## config.mk

```make
export PLATFORM = ihp-sg13g2
export DESIGN_NAME = pma_tx_serializer
export DESIGN_NICKNAME = d
export VERILOG_FILES = /design/src/rtl/pma_tx_serializer.sv
export SDC_FILE = /design/constraint.sdc
export NUM_CORES = 1
export LEC_CHECK = 0
export ABC_AREA = 1
export BUFFER_PORTS_ARGS = -buffer_cell sg13g2_buf_2
export CAP_MARGIN = 30
export CORE_MARGIN = 20
export CORE_UTILIZATION = 43
export DETAILED_ROUTE_END_ITERATION = 8
export PLACE_DENSITY = 0.75
export SYNTH_ARGS = -nofsm -noshare
export SYNTH_HDL_FRONTEND = slang
export SYNTH_SLANG_ARGS = --single-unit
```

## constraint.sdc

```tcl
create_clock -name Bit_Rate_Clk -period 1.15 [get_ports Bit_Rate_Clk]
set_input_delay 0.23 -clock Bit_Rate_Clk [delete_from_list [all_inputs] [get_ports Bit_Rate_Clk]]
set_output_delay 0.23 -clock Bit_Rate_Clk [all_outputs]
set_load 0.05 [all_outputs]
```

## src/rtl/pma_tx_serializer.sv

```systemverilog
// Transmit PMA serializer: one-symbol holding buffer, LSB-first shifter, K28.5 comma
// preamble after enable and K28.5 filler on underrun, differential line drive.
//
// state | meaning
// OFF   | electrical idle, both legs low
// COMMA | K28.5 preamble after enable, data may be buffered
// RUN   | buffered data on the line, filler on underrun
module pma_tx_serializer #(
  parameter int                    DATA_WIDTH  = 10,
  parameter int                    COMMA_COUNT = 4,
  parameter logic [DATA_WIDTH-1:0] K_NEG       = 10'h17C,
  parameter logic [DATA_WIDTH-1:0] K_POS       = 10'h283
) (
  input  logic                  Bit_Rate_Clk,
  input  logic                  Rst,
  input  logic                  Tx_Enable,
  input  logic                  TxPolarity,
  input  logic [DATA_WIDTH-1:0] Data_in,
  input  logic                  Data_Valid,
  output logic                  Data_Ready,
  output logic                  TX_Out_P,
  output logic                  TX_Out_N,
  output logic                  Word_Start,
  output logic                  Underrun,
  output logic [1:0]            Tx_State
);

  localparam int CW = $clog2(DATA_WIDTH);
  localparam logic [CW-1:0] LAST_BIT = CW'(DATA_WIDTH - 1);
  localparam logic [7:0] COMMA_LAST = 8'(COMMA_COUNT);

  typedef enum logic [1:0] {
    S_OFF   = 2'd0,
    S_COMMA = 2'd1,
    S_RUN   = 2'd2
  } state_e;

  state_e                state_q, state_d;
  logic [CW-1:0]         bit_cnt_q, bit_cnt_d;
  logic [DATA_WIDTH-1:0] shift_q, shift_d;
  logic [DATA_WIDTH-1:0] buf_q, buf_d;
  logic                  buf_full_q, buf_full_d;
  logic [7:0]            comma_cnt_q, comma_cnt_d;
  logic                  disp_q, disp_d;
  logic                  tx_p_q, tx_p_d;
  logic                  tx_n_q, tx_n_d;
  logic                  ready_q, ready_d;
  logic                  ws_q, ws_d;
  logic                  ur_q, ur_d;
  logic [1:0]            st_q, st_d;

  logic                  last_bit;
  logic                  boundary;
  logic                  xfer;
  logic                  line_bit;
  logic [DATA_WIDTH-1:0] load_sym;
  logic [DATA_WIDTH-1:0] filler;

  assign last_bit = (bit_cnt_q == LAST_BIT);
  assign boundary = last_bit && (state_d != S_OFF);
  assign xfer     = Data_Valid && ready_q;
  assign filler   = disp_q ? K_POS : K_NEG;

  always_ff @(posedge Bit_Rate_Clk) begin
    if (Rst) begin
      state_q <= S_OFF;
    end else begin
      state_q <= state_d;
    end
  end

  // Disable is only honoured at a symbol boundary so the current symbol always completes.
  always_comb begin
    state_d = state_q;
    unique case (state_q)
      S_OFF: begin
        if (Tx_Enable) state_d = S_COMMA;
      end
      S_COMMA: begin
        if (last_bit) begin
          if (!Tx_Enable)                     state_d = S_OFF;
          else if (comma_cnt_q == COMMA_LAST) state_d = S_RUN;
        end
      end
      S_RUN: begin
        if (last_bit && !Tx_Enable) state_d = S_OFF;
      end
      default: state_d = S_OFF;
    endcase
  end

  always_comb begin
    bit_cnt_d   = bit_cnt_q;
    shift_d     = shift_q;
    buf_d       = buf_q;
    buf_full_d  = buf_full_q;
    comma_cnt_d = comma_cnt_q;
    disp_d      = disp_q;
    load_sym    = '0;
    line_bit    = 1'b0;
    ur_d        = 1'b0;

    if (xfer) begin
      buf_d      = Data_in;
      buf_full_d = 1'b1;
    end

    if (state_d == S_OFF) begin
      bit_cnt_d = LAST_BIT;
    end else if (boundary) begin
      bit_cnt_d = '0;
      if (state_q == S_OFF) begin
        load_sym    = K_NEG;
        disp_d      = 1'b1;
        comma_cnt_d = 8'd1;
      end else if (state_d == S_COMMA) begin
        load_sym    = filler;
        disp_d      = ~disp_q;
        comma_cnt_d = comma_cnt_q + 8'd1;
      end else if (buf_full_q) begin
        load_sym   = buf_q;
        buf_full_d = 1'b0;
      end else begin
        load_sym = filler;
        disp_d   = ~disp_q;
        ur_d     = 1'b1;
      end
      line_bit = load_sym[0];
      shift_d  = load_sym >> 1;
    end else begin
      bit_cnt_d = bit_cnt_q + 1'b1;
      line_bit  = shift_q[0];
      shift_d   = shift_q >> 1;
    end

    tx_p_d  = (state_d != S_OFF) && (line_bit ^ TxPolarity);
    tx_n_d  = (state_d != S_OFF) && !(line_bit ^ TxPolarity);
    ready_d = (state_d != S_OFF) && !buf_full_d;
    ws_d    = boundary;
    st_d    = state_d;
  end

  always_ff @(posedge Bit_Rate_Clk) begin
    if (Rst) begin
      bit_cnt_q   <= LAST_BIT;
      shift_q     <= '0;
      buf_q       <= '0;
      buf_full_q  <= 1'b0;
      comma_cnt_q <= '0;
      disp_q      <= 1'b0;
      tx_p_q      <= 1'b0;
      tx_n_q      <= 1'b0;
      ready_q     <= 1'b0;
      ws_q        <= 1'b0;
      ur_q        <= 1'b0;
      st_q        <= 2'd0;
    end else begin
      bit_cnt_q   <= bit_cnt_d;
      shift_q     <= shift_d;
      buf_q       <= buf_d;
      buf_full_q  <= buf_full_d;
      comma_cnt_q <= comma_cnt_d;
      disp_q      <= disp_d;
      tx_p_q      <= tx_p_d;
      tx_n_q      <= tx_n_d;
      ready_q     <= ready_d;
      ws_q        <= ws_d;
      ur_q        <= ur_d;
      st_q        <= st_d;
    end
  end

  assign TX_Out_P   = tx_p_q;
  assign TX_Out_N   = tx_n_q;
  assign Data_Ready = ready_q;
  assign Word_Start = ws_q;
  assign Underrun   = ur_q;
  assign Tx_State   = st_q;

endmodule

```

## ihp-sg13g2_excerpts/config.mk

```make
# From ihp-sg13g2/config.mk (excerpt)
# The design's config.mk overrides what is set with ?=.
export DONT_USE_CELLS += \
sg13g2_lgcp_1 \
sg13g2_sighold \
sg13g2_slgcp_1 \
sg13g2_dfrbp_2
export CORE_MARGIN ?= 17.5
export PLACE_DENSITY ?= 0.65
export MIN_ROUTING_LAYER    ?= Metal2
export MAX_ROUTING_LAYER    ?= Metal5
```

## ihp-sg13g2_excerpts/tech.lef

```lef
# From ihp-sg13g2/lef/sg13g2_tech.lef (excerpt)
LAYER Metal1
  TYPE ROUTING ;
  DIRECTION HORIZONTAL ;
  PITCH 0.42 ;
  WIDTH 0.16 ;
END Metal1
LAYER Metal2
  TYPE ROUTING ;
  DIRECTION VERTICAL ;
  PITCH 0.48 ;
  WIDTH 0.20 ;
END Metal2
LAYER Metal3
  TYPE ROUTING ;
  DIRECTION HORIZONTAL ;
  PITCH 0.42 ;
  WIDTH 0.20 ;
END Metal3
LAYER Metal4
  TYPE ROUTING ;
  DIRECTION VERTICAL ;
  PITCH 0.48 ;
  WIDTH 0.20 ;
END Metal4
LAYER Metal5
  TYPE ROUTING ;
  DIRECTION HORIZONTAL ;
  PITCH 0.42 ;
  WIDTH 0.20 ;
END Metal5
# From ihp-sg13g2/lef/sg13g2_stdcell.lef (excerpt)
SITE CoreSite
  CLASS CORE ;
  SIZE 0.48 BY 3.78 ;
END CoreSite
```

## ihp-sg13g2_excerpts/setRC.tcl

```tcl
# From ihp-sg13g2/setRC.tcl (excerpt)
# kohm/um and pF/um, for estimates until the routed wires are extracted.
set_layer_rc -layer Metal2 -resistance 2.53519E-03 -capacitance 1.69121E-04
set_layer_rc -layer Metal3 -resistance 1.54329E-03 -capacitance 1.82832E-04
set_layer_rc -layer Metal4 -resistance 6.31424E-04 -capacitance 1.66454E-04
set_layer_rc -layer Metal5 -resistance 6.84051E-04 -capacitance 8.57431E-05
set_wire_rc -signal -resistance 2.07259E-03 -capacitance 1.73072E-04
set_wire_rc -clock -resistance 2.48603E-03 -capacitance 1.44812E-04
```

## ihp-sg13g2_excerpts/cells.lib

```liberty
/* Excerpt of the cell library that the flow read, with its values unchanged. It holds, for a
   selection of cell families, the type with the most total area after synthesis of run 1. Some
   cells of the worst setup path after layout of run 1 are included. Delay tables are given for some
   arcs of that path, cut to the rows and columns near its slews and loads. The other tables are
   samples, cut to their first index points. Everything else is left out. */
/* ihp-sg13g2/lib/sg13g2_stdcell_typ_1p20V_25C.lib */
library (sg13g2_stdcell_typ_1p20V_25C) {
  delay_model : table_lookup;
  capacitive_load_unit (1,pf);
  leakage_power_unit : "1pW";
  time_unit : "1ns";
  voltage_unit : "1V";
  nom_temperature : 25;
  nom_voltage : 1.2;
  operating_conditions (sg13g2_stdcell_typ_1p20V_25C) {
    process : 1;
    temperature : 25;
    voltage : 1.2;
  }
  lu_table_template (TIMING_DELAY_7x7ds1) {
    variable_1 : input_net_transition;
    variable_2 : total_output_net_capacitance;
  }
  power_lut_template (passive_POWER_7x1ds1) {
    variable_1 : input_transition_time;
  }
  cell (sg13g2_a21oi_1) {
    area : 9.072;
    cell_leakage_power : 114.477;
    pin (Y) {
      direction : "output";
      function : "!((A1*A2)+B1)";
    }
    pin (A1) {
      direction : "input";
      capacitance : 0.00301392;
    }
    pin (A2) {
      direction : "input";
      capacitance : 0.00304949;
    }
    pin (B1) {
      direction : "input";
      capacitance : 0.00287829;
    }
  }
  cell (sg13g2_a21oi_2) {
    area : 14.5152;
    pin (Y) {
      direction : "output";
      function : "!((A1*A2)+B1)";
      timing () {
        related_pin : "A1";
        timing_sense : negative_unate;
        timing_type : combinational;
        cell_rise (TIMING_DELAY_7x7ds1) {
          index_1 ("0.0186, 0.0966, 0.174");
          index_2 ("0.001, 0.0468");
          values ( \
            "0.0426892, 0.17852", \
            "0.0672979, 0.210893", \
            "0.0802396, 0.238021" \
          );
        }
      }
    }
    pin (A1) {
      direction : "input";
      capacitance : 0.00581304;
    }
    pin (A2) {
      direction : "input";
      capacitance : 0.00608028;
    }
    pin (B1) {
      direction : "input";
      capacitance : 0.00564011;
    }
  }
  cell (sg13g2_and2_2) {
    area : 10.8864;
    pin (X) {
      direction : "output";
      function : "(A*B)";
      timing () {
        related_pin : "B";
        timing_sense : positive_unate;
        timing_type : combinational;
        cell_fall (TIMING_DELAY_7x7ds1) {
          index_1 ("0.0186, 0.0966, 0.174");
          index_2 ("0.001, 0.0468, 0.078");
          values ( \
            "0.074497, 0.139171, 0.174708", \
            "0.114146, 0.179688, 0.215261", \
            "0.142229, 0.209803, 0.245501" \
          );
        }
      }
    }
    pin (A) {
      direction : "input";
      capacitance : 0.00253864;
    }
    pin (B) {
      direction : "input";
      capacitance : 0.00255322;
    }
  }
  cell (sg13g2_dfrbpq_1) {
    area : 48.9888;
    cell_leakage_power : 510.516;
    pin (Q) {
      direction : "output";
      function : "IQ";
    }
    pin (CLK) {
      direction : "input";
      capacitance : 0.00276968;
      internal_power () {
        rise_power (passive_POWER_7x1ds1) {
          index_1 ("0.0186, 0.0966");
          values ( \
            "0.0110468, 0.0106605" \
          );
        }
      }
    }
    pin (D) {
      direction : "input";
      capacitance : 0.00141962;
    }
    pin (RESET_B) {
      direction : "input";
      capacitance : 0.00508666;
    }
    ff (IQ,IQN) {
      clear : "RESET_B'";
      clocked_on : "CLK";
      next_state : "D";
    }
  }
  cell (sg13g2_nand2_1) {
    area : 7.2576;
    cell_leakage_power : 81.2456;
    pin (Y) {
      direction : "output";
      function : "!(A*B)";
    }
    pin (A) {
      direction : "input";
      capacitance : 0.00288593;
    }
    pin (B) {
      direction : "input";
      capacitance : 0.00297812;
    }
  }
  cell (sg13g2_nand2_2) {
    area : 10.8864;
    pin (Y) {
      direction : "output";
      function : "!(A*B)";
      timing () {
        related_pin : "B";
        timing_sense : negative_unate;
        timing_type : combinational;
        cell_fall (TIMING_DELAY_7x7ds1) {
          index_1 ("0.0186, 0.0966, 0.174");
          index_2 ("0.001, 0.0468, 0.078");
          values ( \
            "0.0335398, 0.133185, 0.199677", \
            "0.0573555, 0.170153, 0.237361", \
            "0.0707263, 0.201703, 0.271956" \
          );
        }
      }
    }
    pin (A) {
      direction : "input";
      capacitance : 0.00559162;
    }
    pin (B) {
      direction : "input";
      capacitance : 0.00571313;
    }
  }
  cell (sg13g2_nor3_2) {
    area : 16.3296;
    pin (Y) {
      direction : "output";
      function : "!(A+B+C)";
      timing () {
        related_pin : "B";
        timing_sense : negative_unate;
        timing_type : combinational;
        cell_rise (TIMING_DELAY_7x7ds1) {
          index_1 ("0.0186, 0.0966");
          index_2 ("0.001, 0.0468");
          values ( \
            "0.0646975, 0.269395", \
            "0.0892436, 0.298488" \
          );
        }
      }
    }
    pin (A) {
      direction : "input";
      capacitance : 0.00575969;
    }
    pin (B) {
      direction : "input";
      capacitance : 0.0057518;
    }
    pin (C) {
      direction : "input";
      capacitance : 0.00557185;
    }
  }
  cell (sg13g2_o21ai_1) {
    area : 9.072;
    cell_leakage_power : 126.64;
    pin (Y) {
      direction : "output";
      function : "!((A1+A2)*B1)";
    }
    pin (A1) {
      direction : "input";
      capacitance : 0.00337155;
    }
    pin (A2) {
      direction : "input";
      capacitance : 0.0033406;
    }
    pin (B1) {
      direction : "input";
      capacitance : 0.00320963;
    }
  }
}
```

Word-level counts from Yosys, hierarchy flattened
Cells that the tools add are included.
Word-level totals
  flip-flop bits (word level): 41
  latch bits: 0
  bits in writable memories: 0
  memory bits (read-only): 0
  output and inout port bits: 7
  word-level logic and storage cells: 69
  memories kept: 0
Operators by class
  add/sub/neg operators: 2
  multipliers: 0
  div/mod/pow operators: 0
  order comparisons: 0
  equality and inequality tests: 6
  shifts and indexed selects: 0
  mux-type cells: 26
  bitwise logic cells: 4
  reduce and logical (&&, ||, !) cells: 18
Operators by type and width (number)
  10-bit two-way mux: 4
  8-bit two-way mux: 2
  1-bit two-way mux: 12
  2-bit two-way mux: 5
  9-bit two-way mux: 1
  8-bit by 1-bit adder with 8-bit output, second input constant: 1
  8-bit by 3-bit == test with 1-bit output, second input constant: 1
  1-bit logical AND: 6
  2-bit case mux with 3 select lines: 1
  3-bit AND reduction: 2
  5-bit OR reduction: 1
  4-bit by 1-bit adder with 4-bit output, second input constant: 1
  2-bit by 1-bit == test with 1-bit output, second input constant: 2
  4-bit == test, second input constant: 1
  2-bit logical NOT: 2
  4-bit two-way mux: 1
  2-bit nonzero test: 2
  1-bit logical NOT: 3
  3-bit by 1-bit != test with 1-bit output, second input constant: 1
  1-bit inverter: 3
  3-bit OR reduction: 1
  2-bit == test, second input constant: 1
  2-bit OR reduction: 1
  1-bit XOR: 1

Depth between registers and ports, before layout
Gate-level depths: netlist of run 1.
  word-level depth: 13
  depth in mapped cells: 15
  depth with buffers taken out: 15

Worst setup path after synthesis of run 1
OpenSTA, ideal clock, no wires.
  kind: register -> register
  start: register Tx_State[0] (netlist name)
  end: register shift_q[1]
  library setup time: 130 ps
  data arrival time: 1199 ps
  slack: -179 ps
  cell stages (with the launch flop): 11
  clock period less this slack: 1329 ps
  path through: dfrbpq_1 -> nor2b_1 -> nor2b_1 -> nand2_2 -> nand2_2 -> nor2_2 -> nor2b_2 -> and2_1 -> buf_4 -> a21o_1 -> a21oi_2
RTL lines
  end signal, assigned: line 159  | shift_q <= shift_d;
  end, declared: line 40  | logic [DATA_WIDTH-1:0] shift_q, shift_d;

Final worst setup path of run 1
  start: register bit_cnt_q[3]
  end: register shift_q[4]
Between the ends
  cells in the longest elaborated chain, start to end: 8
RTL lines
  start, declared: line 39  | logic [CW-1:0] bit_cnt_q, bit_cnt_d;
  start signal, assigned: line 158  | bit_cnt_q <= bit_cnt_d;
  4-bit == test *: line 59  | assign last_bit = (bit_cnt_q == LAST_BIT);
  1-bit logical AND: line 86  | if (last_bit && !Tx_Enable) state_d = S_OFF;
  2-bit two-way mux: line 86
  2-bit case mux with 3 select lines: line 75  | unique case (state_q)
  2-bit by 1-bit == test with 1-bit output: line 116  | end else if (state_d == S_COMMA) begin
  10-bit two-way mux: line 116
  10-bit two-way mux: line 112  | if (state_q == S_OFF) begin
  9-bit two-way mux: line 110  | end else if (boundary) begin
Mark *: on every way between the ends. The rest lies on a longest branch, timed or not.
A chain may end at the register's enable or synchronous reset.

Cells and area after synthesis of run 1, for the excerpt's cell types
Instances and area
  dfrbpq_1: number 40, area 1959.6 um^2
  o21ai_1: number 34, area 308.4 um^2
  a21oi_1: number 29, area 263.1 um^2
  nand2_1: number 36, area 261.3 um^2
  a21oi_2: number 6, area 87.1 um^2
  nand2_2: number 5, area 54.4 um^2
  nor3_2: number 1, area 16.3 um^2
  other types (24): number 91, area 823.7 um^2
  total: number 242, area 3773.9 um^2

Worst setup path after layout of run 1, arc by arc
With extracted wires. A load is pins plus wire; the timer also models wire resistance, so a delay can differ from the table's value at that load.
Start of the path
  kind: register -> register
  clock arrival at the launching flip-flop: 0.2304 ns
Arcs
  dfrbpq_2: pins CLK to Q, edges rise to rise, input wire delay 0.0000 ns, input slew 0.0444 ns, output load 0.0100 pF, cell delay 0.1940 ns, arrival at the output 0.4244 ns
  nand2_2: pins B to Y, edges rise to fall, input wire delay 0.0001 ns, input slew 0.0348 ns, output load 0.0051 pF, cell delay 0.0476 ns, arrival at the output 0.4721 ns
  buf_1: pins A to X, edges fall to fall, input wire delay 0.0000 ns, input slew 0.0307 ns, output load 0.0062 pF, cell delay 0.0706 ns, arrival at the output 0.5427 ns
  nor3_2: pins B to Y, edges fall to rise, input wire delay 0.0000 ns, input slew 0.0287 ns, output load 0.0100 pF, cell delay 0.1083 ns, arrival at the output 0.6510 ns
  nor2b_2: pins A to Y, edges rise to fall, input wire delay 0.0001 ns, input slew 0.0990 ns, output load 0.0126 pF, cell delay 0.0607 ns, arrival at the output 0.7118 ns
  buf_1: pins A to X, edges fall to fall, input wire delay 0.0001 ns, input slew 0.0404 ns, output load 0.0149 pF, cell delay 0.0962 ns, arrival at the output 0.8081 ns
  nand2_2: pins B to Y, edges fall to rise, input wire delay 0.0004 ns, input slew 0.0547 ns, output load 0.0121 pF, cell delay 0.0539 ns, arrival at the output 0.8624 ns
  nand2_2: pins A to Y, edges rise to fall, input wire delay 0.0002 ns, input slew 0.0429 ns, output load 0.0091 pF, cell delay 0.0531 ns, arrival at the output 0.9156 ns
  nor2_2: pins B to Y, edges fall to rise, input wire delay 0.0001 ns, input slew 0.0418 ns, output load 0.0162 pF, cell delay 0.0860 ns, arrival at the output 1.0018 ns
  nor2b_2: pins A to Y, edges rise to fall, input wire delay 0.0001 ns, input slew 0.0849 ns, output load 0.0099 pF, cell delay 0.0518 ns, arrival at the output 1.0536 ns
  and2_2: pins B to X, edges fall to fall, input wire delay 0.0001 ns, input slew 0.0341 ns, output load 0.0381 pF, cell delay 0.1345 ns, arrival at the output 1.1882 ns
  a21o_1: pins A1 to X, edges fall to fall, input wire delay 0.0006 ns, input slew 0.0732 ns, output load 0.0084 pF, cell delay 0.1341 ns, arrival at the output 1.3229 ns
  a21oi_2: pins A1 to Y, edges fall to rise, input wire delay 0.0001 ns, input slew 0.0421 ns, output load 0.0042 pF, cell delay 0.0598 ns, arrival at the output 1.3828 ns
At the end point
  data arrival time: 1.3828 ns
  data required time: 1.2533 ns
  slack: -0.1295 ns

==> flow_summary.json, run 1 <==
{
  "skew_ns": 0.00820,
  "synth_cell_types": 31,
  "max_cap_violations": 0,
  "vias_per_cell": 5.01,
  "power_w": 0.00334,
  "power.leakage_nw": 233,
  "htreeDepth": 3,
  "antenna_cells": 0,
  "die_x_um": 134,
  "dieArea_um2": 17900,
  "hold_end": "buf_q[8]",
  "die_h_um": 134,
  "crit_chain": "nand2_2, buf_1, nor3_2, nor2b_2, buf_1, nand2_2, nand2_2, nor2_2, nor2b_2, and2_2, a21o_1, a21oi_2",
  "min_path_type": "primary input to flop",
  "io_pins": 22,
  "area_growth_syn_to_layout_pct": 35.6,
  "drv_slew": 0,
  "ff2ff_setup_slack_ns": -0.13,
  "gp_congestion": 0.505,
  "drt_iter0_markers": 132,
  "rr_startpoint": "bit_cnt_q[3]",
  "whs_path_depth": 3,
  "finalHoldViolCount": 0,
  "synth_top_area_frac": 0.519,
  "cts_root_buf": "buf_4",
  "synth.largest_area_cell": "dfrbpq_1",
  "placed_area_um2": 4600,
  "antenna_found_initial": 0,
  "slowest_delay_ns": 0.19,
  "totalWireLength_mm": 6.89,
  "design_area_um2": 5120,
  "grt_first_pass_wirelength_mm": 11.2,
  "drv_fanout": 0,
  "power_density_nw_per_um2": 652,
  "core_area_um2": 8450,
  "cts_max_path_buffers": 2,
  "slew-limit-headroom": 0.915,
  "required_ns": 1.25,
  "wire_per_inst_um": 18.5,
  "antenna_left": 0,
  "rsz0062_at_grt": "true",
  "seqCellArea_um2": 1970,
  "rows": 24,
  "n_fill_cell": 474,
  "end_kind": "flop",
  "status": "complete, but fails checks",
  "grt_pass1_vias": 1999,
  "clk-insertion-delay-late_ns": 0.23,
  "critPathLaunchType": "flop",
  "avgSynthCellArea_um2": 15.6,
  "violations": "setup timing",
  "syn-cell-area_um2": 3770,
  "grt_usage": 0.0565,
  "hpwl_mm": 5.11,
  "peakVddDrop_mv": 7.90,
  "rr_endpoint": "shift_q[4]",
  "firstDrtPassIters": 4,
  "worstRegToRegCells": 12,
  "ys_warn_count": 1,
  "multi_input_area_um2": 1700,
  "synth_area_leaders": "dfrbpq_1 (52%), o21ai_1 (8.2%), a21oi_1 (7.0%), nand2_1 (6.9%), inv_1 (3.5%)",
  "finalSetupViolCount": 27,
  "cp_data_arrival_time_ns": 1.38,
  "fmax_mhz": 782,
  "tritoncts": "built",
  "ys_seq_area_frac": 0.519,
  "path_clk_slew_ns": 0.04,
  "numCtsBuffers": 9,
  "vias": 1869,
  "drcViolationCount": 0,
  "tap_cells": 0,
  "tightest_slew_ns": 0.212,
  "final_nets": 385,
  "drive_gt1_frac": 0.327,
  "period_minus_slack_ns": 1.28,
  "synth-seq-cells": 40,
  "min_from": "Data_in[8]",
  "path_max_fanout": 8,
  "start_util": 0.447,
  "path_common_cell": "nand2_2",
  "clock-sinks": 40,
  "postSynthCellCount": 242,
  "grt_max_degree": 9,
  "fin_crit_sh": 1.11,
  "overflow": 0,
  "crit_slowest_cell": "dfrbpq_2",
  "io_buffer_count": 21,
  "criticalPathCategory": "flop to flop",
  "setup_ws_ns": -0.130
}
## area by class of cell
class                   count  area share
inverters                  28      0.0369
clock buffers              14      0.0326
repair buffers             87       0.157
multi-input cells         164       0.332
flip-flops and latches     40       0.385
tie cells                  40      0.0567
## cell usage after synthesis, drive strengths merged
cell    instances
a21o            6
a21oi          35
a22oi           1
and2            4
and3            1
buf             9
dfrbpq         40
inv            28
nand2          41
nand2b          3
nand3           3
nand3b          1
nand4           1
nor2           17
nor2b           7
nor3            8
nor4            1
o21ai          34
tiehi           1
xor2            1
## kinds of logic after synthesis
logic type / after synthesis / share of synthesized area
DFF: 40 / 0.519
AOI/OAI and AO/OA: 76 / 0.198
buffers and inverters: 37 / 0.0793
other: 1 / 0.00192
and+or+nand+nor: 87 / 0.198
xor gates and xnor gates: 1 / 0.00385
## placed cells by master, fill, tap and decap left out, drive strengths merged
cell / n
and3: 1
nor2b: 7
nand4: 1
and2: 4
dfrbpq: 40
a21o: 6
nand2b: 3
xor2: 1
o21ai: 34
nor4: 1
nand3b: 1
buf: 101
a21oi: 35
nand2: 41
inv: 28
tiehi: 40
nor3: 8
nor2: 17
nand3: 3
a22oi: 1
## registers in the layout (all words and copies together) (netlist names)
| register | count |
|---|---|
| Data_Ready | 1 |
| TX_Out_N | 1 |
| TX_Out_P | 1 |
| Tx_State | 2 |
| Underrun | 1 |
| Word_Start | 1 |
| bit_cnt_q | 4 |
| buf_full_q | 1 |
| buf_q | 10 |
| comma_cnt_q | 8 |
| disp_q | 1 |
| shift_q | 9 |
## critical path: cells and delay by family, from the launching register on
kind / cells / cell delay [ns]
AND/OR/NAND/NOR: 8 / 0.59
flip-flops: 1 / 0.19
AO/OA/AOI/OAI: 2 / 0.19
buffers and inverters: 2 / 0.17
## what timing repair did
item                                    CTS  global route
setup buffers                             9             5
gates resized for setup                  37            24
endpoints found under the setup margin   28            28
pin swaps                                11            17
hold buffers                              0             0
## metrics by stage
stage	TNS (ns)	setup slack, ns	hold slack [ns]	util	std cells
final	-2.18	-0.130	0.204	0.606	373
after CTS	-1.45	-0.0954	0.198	0.591	370
after global placement	-0.792	-0.0695	0.284	0.544	349
after global routing	-4.20	-0.219	0.190	0.606	373
after floorplan	-0.520	-0.0619	0.254	-	281
after detailed placement	-1.48	-0.139	0.284	0.544	349
## worst max-delay path by stage
stage                 start          to  slack, ns  depth (start not counted)
6_report       bit_cnt_q[3]  shift_q[4]      -0.13                         12
5_1_grt        bit_cnt_q[3]    TX_Out_N      -0.22                         13
4_1_cts        bit_cnt_q[3]  shift_q[0]       -0.1                         11
3_5_place_dp   bit_cnt_q[3]  shift_q[0]      -0.14                         11
3_3_place_gp   bit_cnt_q[3]  shift_q[8]      -0.07                         11
2_1_floorplan   Tx_State[0]  shift_q[1]      -0.06                         10
## routing by layer
layer   share of wire  vias up  wire [µm]  GRT usage
Metal5              0        -          0          0
Metal4         0.0094        0         65          0
Metal3           0.44       18       3000     0.0903
Metal2           0.56      801       3830      0.143
Metal1              -     1050          -          -
## where the power goes
| part | total, W | switching [W] | internal [W] |
|---|---|---|---|
| Combinational | 0.000626 | 0.000352 | 0.000274 |
| Sequential | 0.00205 | 0.0000364 | 0.00202 |
| Clock | 0.000660 | 0.000324 | 0.000335 |
Power figures use the tool's default switching activity.
==> run 2, diff against run 1 <==
- CORE_MARGIN: 20 -> 18
- PLACE_DENSITY: 0.75 -> 0.73
- clock period: 1.15 -> 1.55 ns (I/O delays scaled with it)
==> run 2 against run 1 <==
  * The run now ends clean
  * Clock power decreased by 35%
  * Final cell count is 15% lower
  * Register-to-register slack gained 0.26 ns
  * Highest routed layer unchanged
==> flow_summary.json, run 2 (synthesized netlist as in run 1, its figures left out) <==
{
  "route.metal3.wl_mm": 2.68,
  "clk-insertion-delay-late_ns": 0.23,
  "wl_metal2_mm": 2.96,
  "min_path_type": "primary input to flop",
  "firstDrtPassIters": 4,
  "fmax_mhz": 707,
  "rows": 24,
  "numCtsBuffers": 9,
  "rsz0062_at_grt": "false",
  "gp_congestion": 0.472,
  "cp.depth": 9,
  "power.leakage_nw": 269,
  "io_pins": 22,
  "required_ns": 1.65,
  "fin_crit_sh": 0.913,
  "drive_gt1_frac": 0.170,
  "drv_slew": 0,
  "drt_iter0_markers": 81,
  "cp_num_buf_inv": 3,
  "finalSetupViolCount": 0,
  "vias": 1641,
  "area_growth_syn_to_layout_pct": 15.9,
  "clock-sinks": 40,
  "tightest_slew_ns": 0.250,
  "start_util": 0.447,
  "fin_cells": 318,
  "end_kind": "flop",
  "regMostFlops": "buf_q",
  "layout_common_cells": "dfrbpq_1 (40), tiehi (40), nand2_1 (36)",
  "wire_per_inst_um": 18.1,
  "period_minus_slack_ns": 1.41,
  "skew_ns": 0.00421,
  "multi_input_area_um2": 1510,
  "peakVddDrop_mv": 4.47,
  "setup.worst_path.start": "bit_cnt_q[0]",
  "min_from": "Rst",
  "cpLargestDelayFamily": "simple AND/OR/NAND/NOR gates",
  "tns_ns": 0,
  "criticalPathCategory": "flop to flop",
  "drcViolationCount": 0,
  "max_cap_violations": 0,
  "power_density_nw_per_um2": 522,
  "final_util": 0.518,
  "io_buffer_count": 21,
  "seqCellArea_um2": 1960,
  "crit_chain": "nand2_2, nand2b_2, inv_8, buf_1, nor2b_2, and2_2, buf_1, nand2_1, a21oi_1",
  "antenna_left": 0,
  "path_max_fanout": 8,
  "largest_reg_flops": 10,
  "whs_path_depth": 2,
  "crit_slowest_cell": "dfrbpq_1",
  "cts_max_path_buffers": 2,
  "largestRegisters": "buf_q: 10 flops, shift_q: 9 flops, comma_cnt_q: 8 flops",
  "die_h_um": 130,
  "grt_usage": 0.0497,
  "path_clk_slew_ns": 0.04,
  "dieArea_um2": 16800,
  "finalHoldViolCount": 0,
  "status": "finished, final reports clean",
  "slew-limit-headroom": 0.900,
  "antenna_cells": 0,
  "final_nets": 335,
  "tritoncts": "built",
  "power_w": 0.00228,
  "cp_data_arrival_time_ns": 1.51,
  "rr_startpoint": "bit_cnt_q[0]",
  "vias_per_cell": 5.16,
  "antenna_found_initial": 0,
  "tap_cells": 0,
  "core_area_um2": 8450,
  "path_common_cell": "buf_1",
  "overflow": 0,
  "cts_root_buf": "buf_4",
  "totalWireLength_mm": 5.74,
  "worstRegToRegCells": 9,
  "htreeDepth": 3,
  "slowest_delay_ns": 0.22,
  "grt_pass1_vias": 1744,
  "critPathLaunchType": "flop",
  "placed_cells": 309,
  "hpwl_mm": 4.50,
  "n_fill_cell": 505,
  "drv_fanout": 0,
  "grt_max_degree": 9,
  "whs_ns": 0.283,
  "dr_wl_metal4_um": 97,
  "grt_first_pass_wirelength_mm": 9.45,
  "die_x_um": 130
}
-- run 2: metal layers --
metal,up-vias,GRT usage,part of all wire
Metal4,0,0,0.017
Metal5,-,0,0
Metal1,940,-,-
Metal3,13,0.0841,0.47
Metal2,688,0.119,0.52
-- run 2: path summary, 6_finish.rpt --
kind | endpoint | slack (ns)
worst min-delay path | comma_cnt_q[5] | 0.28
worst max-delay path | shift_q[0] | 0.14
worst min register to register | buf_q[2] | 0.29
worst max register to register | shift_q[0] | 0.14
-- run 2: layout make-up --
| cell class | instances | share of cell area |
|---|---|---|
| clock buffer | 9 | 0.0299 |
| inverter | 28 | 0.0406 |
| multi-input combinational | 164 | 0.345 |
| sequential | 40 | 0.448 |
| tie | 40 | 0.0664 |
| timing repair buffer | 37 | 0.0701 |
-- run 2: stage by stage --
stage / instance area, µm² / setup WS [ns]
5_1_grt: 4370 / 0.0194
4_1_cts: 4370 / 0.134
2_1_floorplan: 4060 / 0.221
3_3_place_gp: 4240 / 0.189
6_report: 4370 / 0.135
3_5_place_dp: 4240 / 0.145
-- run 2: power by group --
group	internal (W)	total, W	switching, W
registers	0.00149	0.00152	0.0000276
logic	0.000118	0.000331	0.000213
clock network	0.000212	0.000431	0.000218
total	0.00182	0.00228	0.000458
-- run 2: timing repair --
action                     CTS  global route
hold buffers                 0             0
setup endpoints to repair    0             2
resized for setup            0             1
setup buffers                0             0
==> run 3, diff against run 2 <==
- CELL_PAD_IN_SITES_DETAIL_PLACEMENT: default -> 1
- CELL_PAD_IN_SITES_GLOBAL_PLACEMENT: default -> 1
- CORE_MARGIN: 18 -> 17
- PLACE_DENSITY: 0.73 -> 0.86
==> run 3 against run 2 <==
  * Worst setup slack gained 0.026 ns
  * Total power grew 0.81%
  * Hold slack lost 0.013 ns
  * Via count grew 2.0%
  * Routed wire length grew 15%
  * Die area shrank 3.1%
  * Largest power group unchanged
==> flow_summary.json, run 3 (synthesized netlist as in run 1, its figures left out) <==
{
  "status": "finished, final reports clean",
  "core_area_um2": 8450,
  "grt_first_pass_wirelength_mm": 11.0,
  "route.metal3.wl_mm": 2.73,
  "fin_cells": 318,
  "io_buffer_count": 21,
  "regMostFlops": "buf_q",
  "min_path_type": "primary input to flop",
  "drt_iter0_markers": 61,
  "setup.worst_path.start": "bit_cnt_q[3]",
  "finalSetupViolCount": 0,
  "rr_startpoint": "bit_cnt_q[3]",
  "io_pins": 22,
  "peakVddDrop_mv": 3.81,
  "tritoncts": "built",
  "die_h_um": 128,
  "path_clk_slew_ns": 0.04,
  "slew-limit-headroom": 0.903,
  "htreeDepth": 3,
  "max_cap_violations": 0,
  "placed_cells": 309,
  "holdBufCountCts": 0,
  "gp_congestion": 0.481,
  "drive_gt1_frac": 0.179,
  "largest_reg_flops": 10,
  "skew_ns": 0.00473,
  "dr_wl_metal4_um": 88,
  "antenna_left": 0,
  "rows": 24,
  "die_x_um": 128,
  "cp_data_arrival_time_ns": 1.49,
  "period_minus_slack_ns": 1.39,
  "grt_max_degree": 9,
  "drv_fanout": 0,
  "criticalPathCategory": "flop to flop",
  "hpwl_mm": 5.13,
  "grt_pass1_vias": 1826,
  "tap_cells": 0,
  "totalWireLength_mm": 6.59,
  "drv_slew": 0,
  "overflow": 0,
  "required_ns": 1.65,
  "wl_metal2_mm": 3.77,
  "power_density_nw_per_um2": 525,
  "layout_commonest_cell": "tiehi",
  "grt_usage": 0.0620,
  "post-place-ws_ns": 0.129,
  "antenna_found_initial": 0,
  "clk-insertion-delay-late_ns": 0.23,
  "setup_ws_ns": 0.161,
  "final_util": 0.519,
  "final_nets": 335,
  "critPathLaunchType": "flop",
  "clock-sinks": 40,
  "design_area_um2": 4380,
  "cts_root_buf": "buf_4",
  "power.leakage_nw": 239,
  "min_from": "Rst",
  "tightest_slew_ns": 0.243,
  "wire_per_inst_um": 20.7,
  "finalHoldViolCount": 0,
  "rsz0062_at_grt": "false",
  "tns_ns": 0,
  "vias": 1673,
  "numCtsBuffers": 9,
  "layout_common_cells": "tiehi (40), dfrbpq_1 (39), nand2_1 (34), o21ai_1 (34), a21oi_1 (29)",
  "antenna_cells": 0,
  "fmax_mhz": 720,
  "path_max_fanout": 7,
  "firstDrtPassIters": 4,
  "vias_per_cell": 5.26,
  "end_kind": "flop",
  "cts_max_path_buffers": 2,
  "start_util": 0.447,
  "top_layer": "Metal4",
  "largestRegisters": "buf_q: 10 flops, shift_q: 9 flops, comma_cnt_q: 8 flops",
  "drcViolationCount": 0,
  "area_growth_syn_to_layout_pct": 16.2,
  "placed_area_um2": 4240,
  "fin_crit_sh": 0.896,
  "dieArea_um2": 16300
}
-- run 3: changes by cell type in the layout (fill, tap and decap cells not counted) --
cell | previous run | this run
dfrbpq_1 | 40 | 39
dfrbpq_2 | 0 | 1
nand2_1 | 36 | 34
nand2_2 | 5 | 7
-- run 3: final cells by class --
class / instances / area, µm²
multi-input cells: 164 / 1520
repair buffers: 37 / 307
flip-flops and latches: 40 / 1960
tie cells: 40 / 290
fillers: 610 / 4060
inverters: 28 / 178
clock buffers: 9 / 131
-- run 3: where the power goes --
part | switching (W) | internal [W]
registers | 0.0000288 | 0.00149
clock network | 0.000222 | 0.000213
logic | 0.000225 | 0.000119
-- run 3: worst paths after layout --
check / endpoint / slack (ns) / depth (start not counted)
max reg2reg: shift_q[0] / 0.16 / 11
min: comma_cnt_q[5] / 0.27 / 2
min reg2reg: buf_q[2] / 0.29 / 2
max: shift_q[0] / 0.16 / 11
-- run 3: layer usage --
layer,up-vias,global-route usage
Metal1,943,-
Metal2,714,0.165
Metal3,16,0.0919
Metal4,0,0
Metal5,-,0
-- run 3: worst max-delay path: stages, from the launching register on --
cell	delay, ns
dfrbpq_1	0.21
nand2_2	0.06
nand2b_2	0.18
nor3_2	0.09
nand2_1	0.08
nand2_1	0.06
nor2_2	0.07
nor2b_2	0.09
and2_2	0.17
buf_1	0.11
nand2_1	0.06
a21oi_1	0.08
-- run 3: repair_timing --
| action | 4_1_cts | 5_1_grt |
|---|---|---|
| gates resized for setup | 0 | 4 |
| endpoints found under the setup margin | 0 | 7 |
| setup buffers | 0 | 0 |
-- run 3: per-stage QoR --
step	hold WS, ns	total power, W
2_1_floorplan	0.254	0.00180
3_3_place_gp	0.278	0.00187
3_5_place_dp	0.282	0.00188
4_1_cts	0.259	0.00231
5_1_grt	0.254	0.00241
6_report	0.270	0.00230
